## src/rtl/bus_sched_pkg.sv

```systemverilog
// Shared phase constants, slot encoding and helpers for the bus time-division scheduler.
package bus_sched_pkg;

  localparam int unsigned PHASE_W = 4;

  typedef logic [PHASE_W-1:0] phase_t;

  // Slot boundaries within the 16-phase CPU cycle
  localparam phase_t PH_VID0     = 4'd0;
  localparam phase_t PH_VID1     = 4'd2;
  localparam phase_t PH_VID_LAST = 4'd3;
  localparam phase_t PH_SPI      = 4'd4;
  localparam phase_t PH_BE       = 4'd7;
  localparam phase_t PH_CPU      = 4'd8;

  // SPI strobe and pulse phases
  localparam phase_t SPI_STB_FIRST = 4'd5;
  localparam phase_t SPI_STB_LAST  = 4'd6;
  localparam phase_t SPI_LOAD      = 4'd6;
  localparam phase_t SPI_ACK       = 4'd7;

  // CPU strobe phases
  localparam phase_t CPU_RW_SAMPLE = 4'd9;
  localparam phase_t CPU_OE_FIRST  = 4'd9;
  localparam phase_t CPU_OE_LAST   = 4'd15;
  localparam phase_t CPU_WE_FIRST  = 4'd11;
  localparam phase_t CPU_WE_LAST   = 4'd14;

  typedef enum logic [1:0] {
    SLOT_IDLE,
    SLOT_VIDEO,
    SLOT_SPI,
    SLOT_CPU
  } slot_t;

  // Inclusive phase range test
  function automatic logic phase_in(phase_t p, phase_t lo, phase_t hi);
    return (p >= lo) && (p <= hi);
  endfunction

endpackage

```

## src/rtl/phase_counter.sv

```systemverilog
// Free-running 4-bit phase counter that wraps 15 -> 0 every CPU cycle.
module phase_counter
  import bus_sched_pkg::*;
(
  input  logic   clk,
  input  logic   rst,
  output phase_t phase
);

  // Advance one phase per fabric clock
  always_ff @(posedge clk or posedge rst) begin
    if (rst) begin
      phase <= '0;
    end else begin
      phase <= phase + PHASE_W'(1);
    end
  end

endmodule

```

## src/rtl/bus_scheduler.sv

```systemverilog
// Time-division bus/RAM scheduler: video, SPI bridge and 6502 slots within each 1 us frame.
// Every output is registered from the phase about to be entered, so it is valid for that whole phase.
module bus_scheduler
  import bus_sched_pkg::*;
#(
  parameter bit VIDEO_EN = 1'b1
) (
  input  logic clk16_i,
  input  logic reset_i,
  input  logic spi_req_i,
  input  logic spi_we_i,
  output logic spi_ack_o,
  input  logic cpu_rw_ni,
  input  logic cpu_ready_i,
  output logic grant_video_o,
  output logic grant_spi_o,
  output logic grant_cpu_o,
  output logic video_load_o,
  output logic spi_load_o,
  output logic cpu_clk_o,
  output logic cpu_be_o,
  output logic cpu_ready_o,
  output logic ram_oe_no,
  output logic ram_we_no
);

  phase_t phase;
  phase_t phase_nxt;
  logic   spi_act;
  logic   spi_we_q;
  logic   cpu_rd_q;
  logic   spi_run;
  logic   spi_wr;
  logic   cpu_rd;
  slot_t  slot_nxt;
  logic   oe_c;
  logic   we_c;

  phase_counter u_phase (
    .clk   (clk16_i),
    .rst   (reset_i),
    .phase (phase)
  );

  // Decode owner and RAM strobes for the phase being entered; the entry edge itself samples requests
  always_comb begin
    phase_nxt = phase + PHASE_W'(1);
    spi_run   = (phase_nxt == PH_SPI) ? spi_req_i : spi_act;
    spi_wr    = (phase_nxt == PH_SPI) ? spi_we_i : spi_we_q;
    cpu_rd    = (phase_nxt == CPU_RW_SAMPLE) ? cpu_rw_ni : cpu_rd_q;

    slot_nxt = SLOT_IDLE;
    if (phase_nxt >= PH_CPU) begin
      slot_nxt = SLOT_CPU;
    end else if (phase_nxt >= PH_SPI) begin
      if (spi_run) slot_nxt = SLOT_SPI;
    end else if (VIDEO_EN) begin
      slot_nxt = SLOT_VIDEO;
    end

    oe_c = (slot_nxt == SLOT_VIDEO)
        || ((slot_nxt == SLOT_SPI) && !spi_wr && phase_in(phase_nxt, SPI_STB_FIRST, SPI_STB_LAST))
        || ((slot_nxt == SLOT_CPU) && cpu_rd && phase_in(phase_nxt, CPU_OE_FIRST, CPU_OE_LAST));
    we_c = ((slot_nxt == SLOT_SPI) && spi_wr && phase_in(phase_nxt, SPI_STB_FIRST, SPI_STB_LAST))
        || ((slot_nxt == SLOT_CPU) && !cpu_rd && phase_in(phase_nxt, CPU_WE_FIRST, CPU_WE_LAST));
  end

  // Hold the accepted SPI transaction and CPU direction for the rest of their slots
  always_ff @(posedge clk16_i or posedge reset_i) begin
    if (reset_i) begin
      spi_act  <= 1'b0;
      spi_we_q <= 1'b0;
      cpu_rd_q <= 1'b1;
    end else begin
      if (phase_nxt == PH_SPI) begin
        spi_act  <= spi_req_i;
        spi_we_q <= spi_we_i;
      end else if (phase_nxt == PH_CPU) begin
        spi_act <= 1'b0;
      end
      if (phase_nxt == CPU_RW_SAMPLE) cpu_rd_q <= cpu_rw_ni;
    end
  end

  // Register grants, pulses, CPU clocking and RAM strobes
  always_ff @(posedge clk16_i or posedge reset_i) begin
    if (reset_i) begin
      grant_video_o <= 1'b0;
      grant_spi_o   <= 1'b0;
      grant_cpu_o   <= 1'b0;
      video_load_o  <= 1'b0;
      spi_load_o    <= 1'b0;
      spi_ack_o     <= 1'b0;
      cpu_clk_o     <= 1'b0;
      cpu_be_o      <= 1'b0;
      cpu_ready_o   <= 1'b0;
      ram_oe_no     <= 1'b1;
      ram_we_no     <= 1'b1;
    end else begin
      grant_video_o <= (slot_nxt == SLOT_VIDEO);
      grant_spi_o   <= (slot_nxt == SLOT_SPI);
      grant_cpu_o   <= (slot_nxt == SLOT_CPU);
      video_load_o  <= (slot_nxt == SLOT_VIDEO)
                    && ((phase_nxt == PH_VID0 + PHASE_W'(1)) || (phase_nxt == PH_VID1 + PHASE_W'(1)));
      spi_load_o    <= (slot_nxt == SLOT_SPI) && !spi_wr && (phase_nxt == SPI_LOAD);
      spi_ack_o     <= (slot_nxt == SLOT_SPI) && (phase_nxt == SPI_ACK);
      cpu_clk_o     <= (slot_nxt == SLOT_CPU);
      cpu_be_o      <= (phase_nxt >= PH_BE);
      // RDY only moves on the edge where PHI2 goes low
      if (phase_nxt == PH_VID0) cpu_ready_o <= cpu_ready_i;
      ram_oe_no     <= !oe_c;
      ram_we_no     <= !we_c;
    end
  end

  // Phases 0-3 are never SPI or CPU owned, so the last video phase bounds the video slot
  logic unused_ok;
  assign unused_ok = phase_in(phase_nxt, PH_VID0, PH_VID_LAST);

endmodule

```

## config.mk

```make
export PLATFORM = asap7
export DESIGN_NAME = bus_scheduler
export DESIGN_NICKNAME = d
export VERILOG_FILES = /design/src/rtl/bus_sched_pkg.sv /design/src/rtl/phase_counter.sv /design/src/rtl/bus_scheduler.sv
export SDC_FILE = /design/constraint.sdc
export NUM_CORES = 1
export LEC_CHECK = 0
export BUFFER_PORTS_ARGS = -buffer_cell BUFx2_ASAP7_75t_R
export CELL_PAD_IN_SITES_DETAIL_PLACEMENT = 1
export CELL_PAD_IN_SITES_GLOBAL_PLACEMENT = 1
export CORE_ASPECT_RATIO = 1.2
export CORE_MARGIN = 1
export CORE_UTILIZATION = 40
export CORNER = BC
export CTS_BUF_LIST = BUFx16f_ASAP7_75t_R
export DETAILED_ROUTE_END_ITERATION = 10
export PLACE_DENSITY = 0.76
export REMOVE_ABC_BUFFERS = 1
export SLEW_MARGIN = 10
export SYNTH_ARGS = -nofsm -noshare
export SYNTH_HDL_FRONTEND = slang
export SYNTH_SLANG_ARGS = --single-unit
```

## constraint.sdc

```tcl
# times in ps, capacitances in fF
create_clock -name clk16_i -period 195 [get_ports clk16_i]
set_input_delay 19.5 -clock clk16_i [delete_from_list [all_inputs] [get_ports clk16_i]]
set_output_delay 19.5 -clock clk16_i [all_outputs]
set_load 1 [all_outputs]
```

## After elaboration in Yosys (flattened, before gate mapping)

Index checks and enable logic that the tools add are counted.
Widths: inputs -> output; s select.

| storage, ports and cells | value |
|---|---|
| latch bits | 0 |
| memory bits (read-only) | 0 |
| word-level logic and storage cells | 64 |
| memory bits (writable) | 0 |
| memories | 0 |
| register bits after elaboration | 17 |
| input port bits | 6 |

| operators by class | value |
|---|---|
| add/subtract/negate cells | 1 |
| multiplexer cells | 8 |
| multipliers | 0 |
| $lt $le $gt $ge | 8 |
| reductions and logical operators | 23 |
| bitwise gates (word level) | 0 |
| shifts and indexed selects | 0 |
| divide/modulo/power cells | 0 |
| equality and inequality tests | 10 |

Operator list:

| operator | number |
|---|---|
| $logic_and 1x1->1 | 13 |
| $eq 4x3->1 const B | 3 |
| $ge 4x3->1 const B | 3 |
| $ge 4x4->1 const B | 3 |
| $eq 4x4->1 const B | 2 |
| $mux 2 | 3 |
| $mux 1 | 5 |
| $add 4x1->4 const B | 1 |
| $eq 2x2->1 const B | 2 |
| $eq 4x1->1 const B | 1 |
| $eq 4x2->1 const B | 1 |
| $le 4x3->1 const B | 1 |
| $le 4x4->1 const B | 1 |
| $logic_not 1->1 | 4 |
| $logic_not 4->1 | 1 |
| $logic_or 1x1->1 | 4 |
| $eq 2x1->1 const B | 1 |
| $reduce_bool 2->1 | 1 |

## Longest topological paths before layout

Gate-level depths: netlist of the first run.

| logic depth | value |
|---|---|
| depth after elaboration | 12 |
| gate-level depth with buffers | 6 |
| depth with buffers taken out | 4 |

## By module

Synthesis of the first run repeated with hierarchy kept, for this count alone.

| unflattened totals | value |
|---|---|
| cells, all modules | 86 |
| area total of the unflattened synthesis | 12.451 um2 |

By module, submodules not included:

| module | area each (um2) | seq. area each (um2) | cells an instance | instances |
|---|---|---|---|---|
| bus_scheduler | 10.046 | 4.928 | 71 | 1 |
| phase_counter | 2.406 | 1.516 | 15 | 1 |

## Worst setup path after synthesis of the first run

No wires, ideal clock.

| path | value |
|---|---|
| kind | register to register |
| from | register u_phase.phase[2] |
| to | register spi_ack_o |
| period minus slack after synthesis | 158.0 ps |
| slack | 37.0 ps |
| arrival | 143.1 ps |
| cell stages (with the launch flop) | 5 |
| setup time | 14.9 ps |
| cells stage by stage | DFFASRHQNx1 > BUFx2 > OR3x4 > INVx1 > AND4x2 |

| on the way | value |
|---|---|
| longest elaborated chain between the ends | 8 |
| elaborated cells between the ends (all ways) | 11 |
| those cells by class | add/sub: 1; order compare: 2; eq/ne: 3; mux: 4; reduce/logical: 1 |

Ends and longest elaborated chain:

| element | RTL line | text |
|---|---|---|
| start, declared | phase_counter.sv:7 | `output phase_t phase` |
| start signal, assigned | phase_counter.sv:15 | `phase <= phase + PHASE_W'(1);` |
| $add 4x1->4 * | bus_scheduler.sv:47 | `phase_nxt = phase + PHASE_W'(1);` |
| $eq 4x3->1 | bus_scheduler.sv:48 | `spi_run = (phase_nxt == PH_SPI) ? spi_req_i : spi_act;` |
| $mux 1 | bus_scheduler.sv:48 |  |
| $mux 2 | bus_scheduler.sv:56 | `if (spi_run) slot_nxt = SLOT_SPI;` |
| $mux 2 | bus_scheduler.sv:55 | `end else if (phase_nxt >= PH_SPI) begin` |
| $mux 2 | bus_scheduler.sv:53 | `if (phase_nxt >= PH_CPU) begin` |
| $eq 2x2->1 | bus_scheduler.sv:106 | `spi_ack_o <= (slot_nxt == SLOT_SPI) && (phase_nxt == SPI_ACK);` |
| $logic_and 1x1->1 * | bus_scheduler.sv:106 |  |
| end signal, assigned | bus_scheduler.sv:106 |  |
| end, declared | bus_scheduler.sv:12 | `output logic spi_ack_o,` |

Mark *: on every way between the ends. The rest lies on a longest branch, timed or not.
A chain may end at the register's enable or synchronous reset.

## Worst setup path after layout of the first run

| path | value |
|---|---|
| from | register u_phase.phase[2] |
| to | register cpu_ready_o |

| on the way | value |
|---|---|
| longest elaborated chain between the ends | 2 |

Ends and longest elaborated chain:

| element | RTL line | text |
|---|---|---|
| $add 4x1->4 | bus_scheduler.sv:47 |  |
| $logic_not 4->1 | bus_scheduler.sv:110 | `if (phase_nxt == PH_VID0) cpu_ready_o <= cpu_ready_i;` |
| end signal, assigned | bus_scheduler.sv:110 |  |
| end, declared | bus_scheduler.sv:22 | `output logic cpu_ready_o,` |

No other way between the ends.

==> impl_results.md, run 1 <==
* Final Wtd Congestion at 0.481
* R2R setup slack at 32 ps
* Mapped Avg Cell Area at 0.151 um2
* Die width at 6.92 um
* Detailed-placement wirelength estimate at 151 um
* #FFs+latches synth at 16
* H-tree Lvls at 1
* Critical Path RT at 209 ps
* Final WL at 202 um
* Post-synthesis sequential area ratio at 52.2%
* Kind of critical path: register to register
* Setup TNS at 0 ps
* Vias at 726
* Synth area leaders: DFFASRHQNx1 (52%), INVx1 (5.3%), XNOR2x2 (4.1%)
* DP Worst Slack at 35.1 ps
* Hold path depth at 2
* Achievable clock frequency at 6130 MHz
* Die area at 54.7 um2
* Clk slew on worst S/H paths at 7 ps
* Critical register-to-register path endpoint: cpu_ready_o
* # IOs at 17
* Crit-path max FO at 11
* CP Launch Type: register
* Hold path start: cpu_rw_ni
* Ys Warns at 1
* # nets final at 117
* Library cells used by synthesis at 26
* Area after DPL at 14.4 um2
* P_leak at 8.13 nW
* N_diodes at 0
* Crit. End Element: register
* Max Cap Viol at 0
* Global-route wire length before repair at 338 um
* Synth Cell Area at 11.6 um2
* All-Layer GR Usage at 5.04%
* Site Rows at 21
* Placed Cells at 148
* CTS max path bufs at 2
* Root Buffer: BUFx16f
* GRT overflow at 0
* Remaining DRCs at 0
* Slew margin rel. at 67.9%
* Cell count after synthesis at 77
* PD cells at 19,000 nW/um2
* Ratio of cells with drive above 1 in the final layout at 39.1%
* Worst R2R Path Depth at 4
* Top cell type's share of synthesized area at 52.2%
* Setup Skew at 1.17 ps
* CORE AREA at 27.6 um2
* Worst Tran Pin Value at 103 ps
* Slew Limit Fails at 0
* Fin crit share at 83.7%
* Clock sink count at 16
* Arrival @ worst endpoint at 177 ps
* Vias/cell at 4.78
* Number of routed nets with antenna violations at 0
* CTS tree: done
* PostCTS Resize Cnt at 0
* Post-route cell area at 15.4 um2
* Pwr Total at 0.293 mW
* Outcome: finished clean
* Hold Crit Class: input port to register
* Peak VDD IR at 14.0 mV
* Die Ht at 7.90 um
* Cell taking the most area after synthesis: DFFASRHQNx1
* Worst setup margin at 31.8 ps
* Worst skew pair latency at 28 ps
* Reg2reg start: u_phase.phase[2]
* Setup Viol. Count Final at 0
* Vias in the first global route at 773
* Area grow syn2layout at 32.4%
* Number of flip-flops in the largest register at 3
* Hold Path End: cpu_rd_q
* Port bufs at 16
* Fin cells at 152
* Post-CTS Setup Bufs at 0
* Reg with most FFs: u_phase.phase
* TritonCTS buffer count at 3
* RSZ-0062 raised after global routing: no
* Drt wl/cell at 1.33 um
* DRT Pass-1 Iters at 2
* Final hold vios at 0
* Final min period at 163 ps
* Largest net degree at the start of global routing at 17
* # hold bufs at CTS at 0
* Initial Utilization at 42.2%
* Initial DRC count at 14
## stage by stage
step	util (%)	hold WS, ps
finish	55.8	6.91
CTS	55.8	7.07
global placement	52.1	35.9
detailed placement	52.1	36.2
floorplan	-	22.4
global route	55.8	6.38
## Yosys cell counts
| library cell | count |
|---|---|
| OR3x1 | 1 |
| OA21x2 | 4 |
| OR3x2 | 1 |
| OR2x2 | 2 |
| AND4x2 | 3 |
| AND3x1 | 2 |
| OAI21x1 | 1 |
| XOR2x2 | 1 |
| XNOR2x2 | 3 |
| NOR2x1 | 4 |
| AOI21x1 | 1 |
| AO21x2 | 1 |
| NAND2x1 | 3 |
| NOR2x2 | 1 |
| AND4x1 | 1 |
| AO21x1 | 5 |
| BUFx6f | 3 |
| OR4x1 | 2 |
| OR3x4 | 1 |
| INVx1 | 14 |
| BUFx2 | 3 |
| INVx2 | 1 |
| TIEHIx1 | 1 |
| OA211x2 | 1 |
| NOR3x1 | 1 |
| DFFASRHQNx1 | 16 |
## critical path, stage by stage (launching register included)
cell         delay, ps
DFFASRHQNx1         66
OR3x2               35
OR2x2               21
NAND2x1              8
OA21x2              17
## placed cells by master, fill, tap and decap left out, types with 2 or more instances in the layout
| cell type | instances |
|---|---|
| INVx2 | 2 |
| BUFx16f | 3 |
| OA21x2 | 4 |
| TIEHIx1 | 16 |
| INVx1 | 14 |
| NAND2x1 | 3 |
| OR2x2 | 2 |
| DFFASRHQNx1 | 16 |
| NOR2x1 | 4 |
| AND3x1 | 2 |
| AO21x1 | 5 |
| XNOR2x2 | 3 |
| BUFx3 | 4 |
| AND4x2 | 3 |
| OR4x1 | 2 |
| BUFx2 | 16 |
## per-layer routing
layer  vias to the layer above  global-route usage [%]  part of all wire (%)  wire length (um)
M3                          25                    11.4                    55               111
M7                           -                       0                     0                 0
M5                           0                    2.90                   4.5                 9
M4                           8                    1.79                   5.9                12
M2                         403                    8.54                    34                68
M1                         290                       -                     -                 -
M6                           0                       0                     0                 0
## worst max path at each step
stage | cells past startpoint | from | slack, ps | end
5_1_grt | 4 | u_phase.phase[2] | 29 | cpu_ready_o
2_1_floorplan | 4 | u_phase.phase[0] | 17 | spi_ack_o
6_report | 4 | u_phase.phase[2] | 32 | cpu_ready_o
3_3_place_gp | 4 | u_phase.phase[2] | 37 | cpu_ready_o
4_1_cts | 4 | u_phase.phase[2] | 33 | cpu_ready_o
3_5_place_dp | 4 | u_phase.phase[0] | 35 | spi_ack_o
## logic make-up after synthesis
family / share of synthesized area (%)
and+or+nand+nor: 19.3
buffers and inverters: 11.4
DFF: 52.2
AOI/OAI and AO/OA: 11.2
xor gates and xnor gates: 5.52
other: 0.376
## power breakdown
part	switching, mW	internal (mW)
Combinational	0.00752	0.00390
Sequential	0.00123	0.0854
Clock	0.0528	0.142
## area by class of cell
cell class | instances | area, um2
multi-input combinational | 39 | 4.18
timing repair buffer | 20 | 1.52
sequential | 16 | 6.07
clock buffer | 3 | 0.962
tie | 16 | 0.700
clock inverter | 1 | 0.0583
fill | 214 | 12.2
inverter | 15 | 0.671
tap | 42 | 1.22
Power figures use the tool's default switching activity.
==> run 2: changes to the inputs <==
--- a/config.mk
+++ b/config.mk
@@ -10,11 +10,11 @@
 export CELL_PAD_IN_SITES_GLOBAL_PLACEMENT = 1
 export CORE_ASPECT_RATIO = 1.2
 export CORE_MARGIN = 1
-export CORE_UTILIZATION = 40
+export CORE_UTILIZATION = 39
 export CORNER = BC
 export CTS_BUF_LIST = BUFx16f_ASAP7_75t_R
 export DETAILED_ROUTE_END_ITERATION = 10
-export PLACE_DENSITY = 0.76
+export PLACE_DENSITY = 0.77
 export REMOVE_ABC_BUFFERS = 1
 export SLEW_MARGIN = 10
 export SYNTH_ARGS = -nofsm -noshare
==> constraint.sdc (replaced) <==
# times in ps, capacitances in fF
create_clock -name clk16_i -period 150 [get_ports clk16_i]
set_input_delay 15 -clock clk16_i [delete_from_list [all_inputs] [get_ports clk16_i]]
set_output_delay 15 -clock clk16_i [all_outputs]
set_load 1 [all_outputs]
==> impl_results.md, run 2 (synthesis results as in run 1) <==
* Outcome: complete, but fails checks
* Failing checks: setup timing
* Final Wtd Congestion at 0.503 (+4.7%)
* Reg with most FFs: u_phase.phase
* Crit path cell chain: BUFx3, OR3x2, OR2x2, NAND2x1, OA21x2
* Area grow syn2layout at 43.2%
* Hold Crit Class: input port to register
* Worst setup margin at -1.04 ps (-32.8 ps)
* CORE AREA at 27.9 um2 (+1.1%)
* # nets final at 129 (+10%)
* CTS max path bufs at 2 (unchanged)
* Cell class contributing the biggest share of worst-path delay: simple AND/OR/NAND/NOR gates
* Max Cap Viol at 0 (unchanged)
* Commonest cells after routing, fill and taps aside: DFFASRHQNx1 (16), TIEHIx1 (16), BUFx2 (16)
* Final hold vios at 0 (unchanged)
* Global-route wire length before repair at 364 um (+7.7%)
* Drt wl/cell at 1.35 um (+1.9%)
* # IOs at 17 (unchanged)
* Worst skew pair latency at 28 ps (about the same)
* Hold Path End: cpu_rd_q
* Seq. cell area at 6.07 um2 (unchanged)
* Number of flip-flops in the largest register at 3 (unchanged)
* Slew margin rel. at 68.3% (+0.44 points)
* WP depth at 5 (+1)
* Setup Viol. Count Final at 2 (+2)
* Ratio of cells with drive above 1 in the final layout at 45.9% (+6.8 points)
* Critical Path RT at 165 ps (-44 ps)
* Vias/cell at 4.93 (+3.3%)
* Crit-path max FO at 3 (-8)
* Vias at 809 (+11%)
* Fin crit share at 101% (+17 points)
* Placed Cells at 154 (+4.1%)
* Slew Limit Fails at 0 (unchanged)
* Die Ht at 7.98 um (+0.94%)
* Fin cells at 164 (+7.9%)
* Achievable clock frequency at 6620 MHz (+8.1%)
* Pwr Total at 0.380 mW (+30%)
* Hold path start: cpu_rw_ni
* Max incr delay on CP at 45 ps (-21 ps)
* R2R setup slack at -1 ps (-33 ps)
* GRT overflow at 0 (unchanged)
* P_leak at 10.2 nW (+26%)
* Number of routed nets with antenna violations at 0 (unchanged)
* Largest net degree at the start of global routing at 17 (unchanged)
* Number of fill cells at 210 (-1.9%)
* Initial DRC count at 0 (-14)
* Kind of critical path: register to register
* Clock sink count at 16 (unchanged)
* N_diodes at 0 (unchanged)
* CP Launch Type: register
* WP buf/inv at 1 (+1)
* Vias in the first global route at 828 (+7.1%)
* Worst Tran Pin Value at 101 ps (-1.42 ps)
* Final min period at 151 ps (-12.2 ps)
* H-tree Lvls at 1 (unchanged)
* All-Layer GR Usage at 5.46% (+0.42 points)
* Worst R2R Path Depth at 5 (+1)
* Die width at 6.98 um (+0.90%)
* Final WL at 222 um (+9.9%)
* Remaining DRCs at 0 (unchanged)
* Arrival @ worst endpoint at 166 ps (-11 ps)
* Initial Utilization at 41.7% (-0.46 points)
* Port bufs at 16 (unchanged)
* Hold path depth at 2 (unchanged)
* Crit. End Element: register
* Peak VDD IR at 14.9 mV (+6.4%)
* # hold bufs at CTS at 0 (unchanged)
* Area of the multi-input gates at 4.18 um2 (unchanged)
* RSZ-0062 raised after global routing: yes
* TritonCTS buffer count at 3 (unchanged)
* Die area at 55.7 um2 (+1.8%)
* Reg2reg start: u_phase.phase[0]
* Site Rows at 21 (unchanged)
* DRT Pass-1 Iters at 1 (-1)
* Clk slew on worst S/H paths at 7 ps (about the same)
* Worst path slowest cell: DFFASRHQNx1
* Detailed-placement wirelength estimate at 165 um (+9.4%)
* CTS tree: done
* PD cells at 22,900 nW/um2 (+20%)
* Critical register-to-register path endpoint: cpu_ready_o
* Setup Skew at 1.19 ps (+0.0168 ps)
* Root Buffer: BUFx16f
==> run 2: repair_timing <==
action / CTS / global route
gates resized for setup: 1 / 1
pin swaps: 4 / 9
setup endpoints to repair: 4 / 4
endpoints found under the hold margin: 0 / 0
setup buffers: 3 / 3
==> run 2: routing by layer <==
layer  share of wire, %  GRT usage, %  routed length, um  vias to the layer above
M7                    0             0                  0                        -
M2                   36          9.16                 81                      451
M3                   51          11.8                113                       33
M6                    0             0                  0                        0
M5                  7.2          4.55                 16                        0
M4                  4.5          1.48                 10                       11
M1                    -             -                  -                      314
==> run 2: how the worst max path moves through the flow <==
stage                startpoint          end  slack (ps)
2_1_floorplan  u_phase.phase[0]    spi_ack_o         -28
3_3_place_gp   u_phase.phase[1]    ram_oe_no          -2
3_5_place_dp   u_phase.phase[1]    ram_oe_no          -6
4_1_cts        u_phase.phase[0]    ram_oe_no          -4
5_1_grt        u_phase.phase[0]  cpu_ready_o          -4
6_report       u_phase.phase[0]  cpu_ready_o          -1
==> run 2: layout make-up <==
| type | count | area share (%) |
|---|---|---|
| repair buffers | 32 | 16.5 |
| flip-flops and latches | 16 | 36.5 |
| clock inverters | 1 | 0.351 |
| well taps | 42 | 7.36 |
| multi-input cells | 39 | 25.2 |
| inverters | 15 | 4.21 |
| clock buffers | 3 | 5.78 |
| tie cells | 16 | 4.21 |
==> run 2: power by group <==
part           internal (mW)  switching [mW]  total [mW]
Combinational        0.00507         0.00976      0.0148
Sequential             0.111         0.00159       0.113
Clock                  0.184          0.0685       0.253
==> run 2: stage by stage <==
step	cell area (um2)	setup slack (ps)	utilization, %	setup TNS, ps	hold WS (ps)
2_1_floorplan	11.6	-28.2	-	-96.6	17.9
3_3_place_gp	14.9	-2.42	53.6	-4.44	31.8
3_5_place_dp	14.9	-5.74	53.6	-13.3	31.7
4_1_cts	16.4	-3.60	58.7	-3.60	2.06
5_1_grt	16.6	-4.01	59.7	-7.50	2.09
6_report	16.6	-1.04	59.7	-1.29	2.17
==> run 3: changes to the inputs <==
--- a/config.mk
+++ b/config.mk
@@ -13,9 +13,9 @@
 export CORE_UTILIZATION = 39
 export CORNER = BC
 export CTS_BUF_LIST = BUFx16f_ASAP7_75t_R
+export CTS_CLUSTER_SIZE = 24
 export DETAILED_ROUTE_END_ITERATION = 10
 export PLACE_DENSITY = 0.77
-export REMOVE_ABC_BUFFERS = 1
 export SLEW_MARGIN = 10
 export SYNTH_ARGS = -nofsm -noshare
 export SYNTH_HDL_FRONTEND = slang
==> impl_results.md, run 3 (synthesis results as in run 1) <==
* Outcome: finished clean
* Die width at 6.98 um (unchanged)
* Largest net degree at the start of global routing at 11 (-6)
* Drt wl/cell at 1.29 um (-5.0%)
* # IOs at 17 (unchanged)
* Clk slew on worst S/H paths at 7 ps (about the same)
* R2R setup slack at 0.6 ps (+2 ps)
* Ratio of cells with drive above 1 in the final layout at 47.6% (+1.7 points)
* Vias in the first global route at 799 (-3.5%)
* # nets final at 134 (+3.9%)
* PD cells at 22,100 nW/um2 (-3.3%)
* Final Wtd Congestion at 0.458 (-9.0%)
* Combinational power share at 4.2% (+0.3 points)
* Fin crit share at 99.6% (-1.1 points)
* Site Rows at 21 (unchanged)
* Kind of critical path: register to register
* Crit path cell chain: BUFx6f, AO21x1, NAND2x1, AO21x1, OA211x2
* CP Launch Point: u_phase.phase[0]
* Slew margin rel. at 78.9% (+11 points)
* Commonest non-fill, non-tap cell in the layout: BUFx3
* All-Layer GR Usage at 4.99% (-0.47 points)
* Slew Limit Fails at 0 (unchanged)
* Hold Crit Class: input port to async pin
* Final hold vios at 0 (unchanged)
* Peak VDD IR at 12.5 mV (-16%)
* Worst skew pair latency at 28 ps (about the same)
* Fin cells at 168 (+2.4%)
* Switching share of power at 20.1% (-0.86 points)
* CP Launch Type: register
* CTS tree: done
* Crit-path max FO at 5 (+2)
* Setup Skew at 1.20 ps (+0.00482 ps)
* Die area at 55.7 um2 (unchanged)
* Max Cap Viol at 0 (unchanged)
* Placed Cells at 156 (+1.3%)
* Final min period at 149 ps (-1.65 ps)
* Initial Utilization at 41.7% (unchanged)
* Die Ht at 7.98 um (unchanged)
* Worst Tran Pin Value at 67.4 ps (-34.0 ps)
* CORE AREA at 27.9 um2 (unchanged)
* Clock sink count at 16 (unchanged)
* # hold bufs at CTS at 0 (unchanged)
* Critical Path RT at 164 ps (about the same)
* Commonest cells after routing, fill and taps aside: BUFx3 (18), BUFx2 (17), DFFASRHQNx1 (16), TIEHIx1 (16), INVx1 (13)
* Post-route cell area at 16.9 um2 (+1.8%)
* Setup Viol. Count Final at 0 (-2)
* P_leak at 10.6 nW (+3.9%)
* Max incr delay on CP at 55 ps (+10 ps)
* Worst setup margin at 0.610 ps (+1.65 ps)
* TritonCTS buffer count at 3 (unchanged)
* RSZ-0062 raised after global routing: yes
* Detailed-placement wirelength estimate at 159 um (-3.6%)
* Reg with most FFs: u_phase.phase
* Arrival @ worst endpoint at 163 ps (-3 ps)
* Vias/cell at 4.99 (+1.2%)
* Vias at 839 (+3.7%)
* Pwr Total at 0.374 mW (-1.6%)
* Number of flip-flops in the largest register at 3 (unchanged)
* Number of fill cells at 213 (+1.4%)
* Crit. End Element: register
* Sequential power share at 30.1% (+0.5 points)
* Worst R2R Path Depth at 5 (unchanged)
* Reg2reg start: u_phase.phase[0]
* Critical Path Most Common Cell: AO21x1
* Critical register-to-register path endpoint: ram_oe_no
* Global-route wire length before repair at 345 um (-5.2%)
* Cell class contributing the biggest share of worst-path delay: flip-flops
* N_diodes at 0 (unchanged)
* Achievable clock frequency at 6690 MHz (+1.1%)
* Root Buffer: BUFx16f
* WP buf/inv at 1 (unchanged)
* Remaining DRCs at 0 (unchanged)
* H-tree Lvls at 1 (unchanged)
* CTS max path bufs at 2 (unchanged)
* Area after DPL at 15.1 um2 (+0.78%)
* DRT Pass-1 Iters at 2 (+1)
* Area grow syn2layout at 45.7%
* Clock group share of total power at 65.7% (-0.8 points)
* Final WL at 216 um (-2.7%)
* Worst path slowest cell: DFFASRHQNx1
* Cell-internal power at 0.299 mW (-0.51%)
* DP Worst Slack at -1.21 ps (+4.53 ps)
* GRT overflow at 0 (unchanged)
* P_sw at 0.0754 mW (-5.6%)
* Port bufs at 16 (unchanged)
* Initial DRC count at 18 (+18)
* Number of routed nets with antenna violations at 0 (unchanged)
run 3: changes by cell type in the layout (fill, tap and decap cells not counted):
cell,before,now
BUFx3,13,18
BUFx6f,3,2
INVx3,1,0
BUFx2,16,17
run 3: per-layer routing:
layer	global-route usage, %	vias to the layer above	wire length [um]
M7	0	-	0
M6	0	0	0
M5	2.87	0	10
M4	1.55	12	15
M3	11.0	41	113
M2	9.07	463	77
M1	-	323	-
run 3: power by group through the flow:
stage	clock network (mW)	logic [mW]	registers (mW)
floorplan	0	0.0115	0.114
global placement	0	0.0154	0.114
detailed placement	0	0.0156	0.114
CTS	0.248	0.0156	0.113
finish	0.246	0.0157	0.113
global route	0.254	0.0167	0.113
run 3: repair_timing:
action                                 in CTS  in global routing
pin swaps                                   0                  8
cloned                                      0                  1
setup endpoints to repair                   1                  5
setup buffers                               1                  8
resized for setup                           1                  2
endpoints found under the hold margin       0                  0
run 3: worst max-delay path by stage:
stage                     slack (ps)  cells past startpoint     endpoint
final                            0.6                      5    ram_oe_no
after CTS                        0.3                      5    ram_oe_no
after detailed placement          -1                      5    ram_oe_no
after floorplan                   -5                      5  cpu_ready_o
after global placement           0.8                      6    ram_oe_no
after global routing              -2                      5    ram_oe_no
run 3: layout make-up:
cell class              count  area (um2)  area share, %
tie cells                  16       0.700           4.13
multi-input cells          39        4.18           24.7
repair buffers             37        3.11           18.3
well taps                  42        1.22           7.24
flip-flops and latches     16        6.07           35.8
clock buffers               3       0.962           5.68
inverters                  15       0.685           4.05
run 3: metrics by stage:
stage / setup TNS, ps / util (%) / hold WS, ps
3_5_place_dp: -1.21 / 54.1 / 30.0
5_1_grt: -1.83 / 60.8 / 1.93
4_1_cts: 0 / 57.7 / 1.46
2_1_floorplan: -11.6 / - / 17.9
6_report: 0 / 60.8 / 0.310
3_3_place_gp: 0 / 54.1 / 29.3
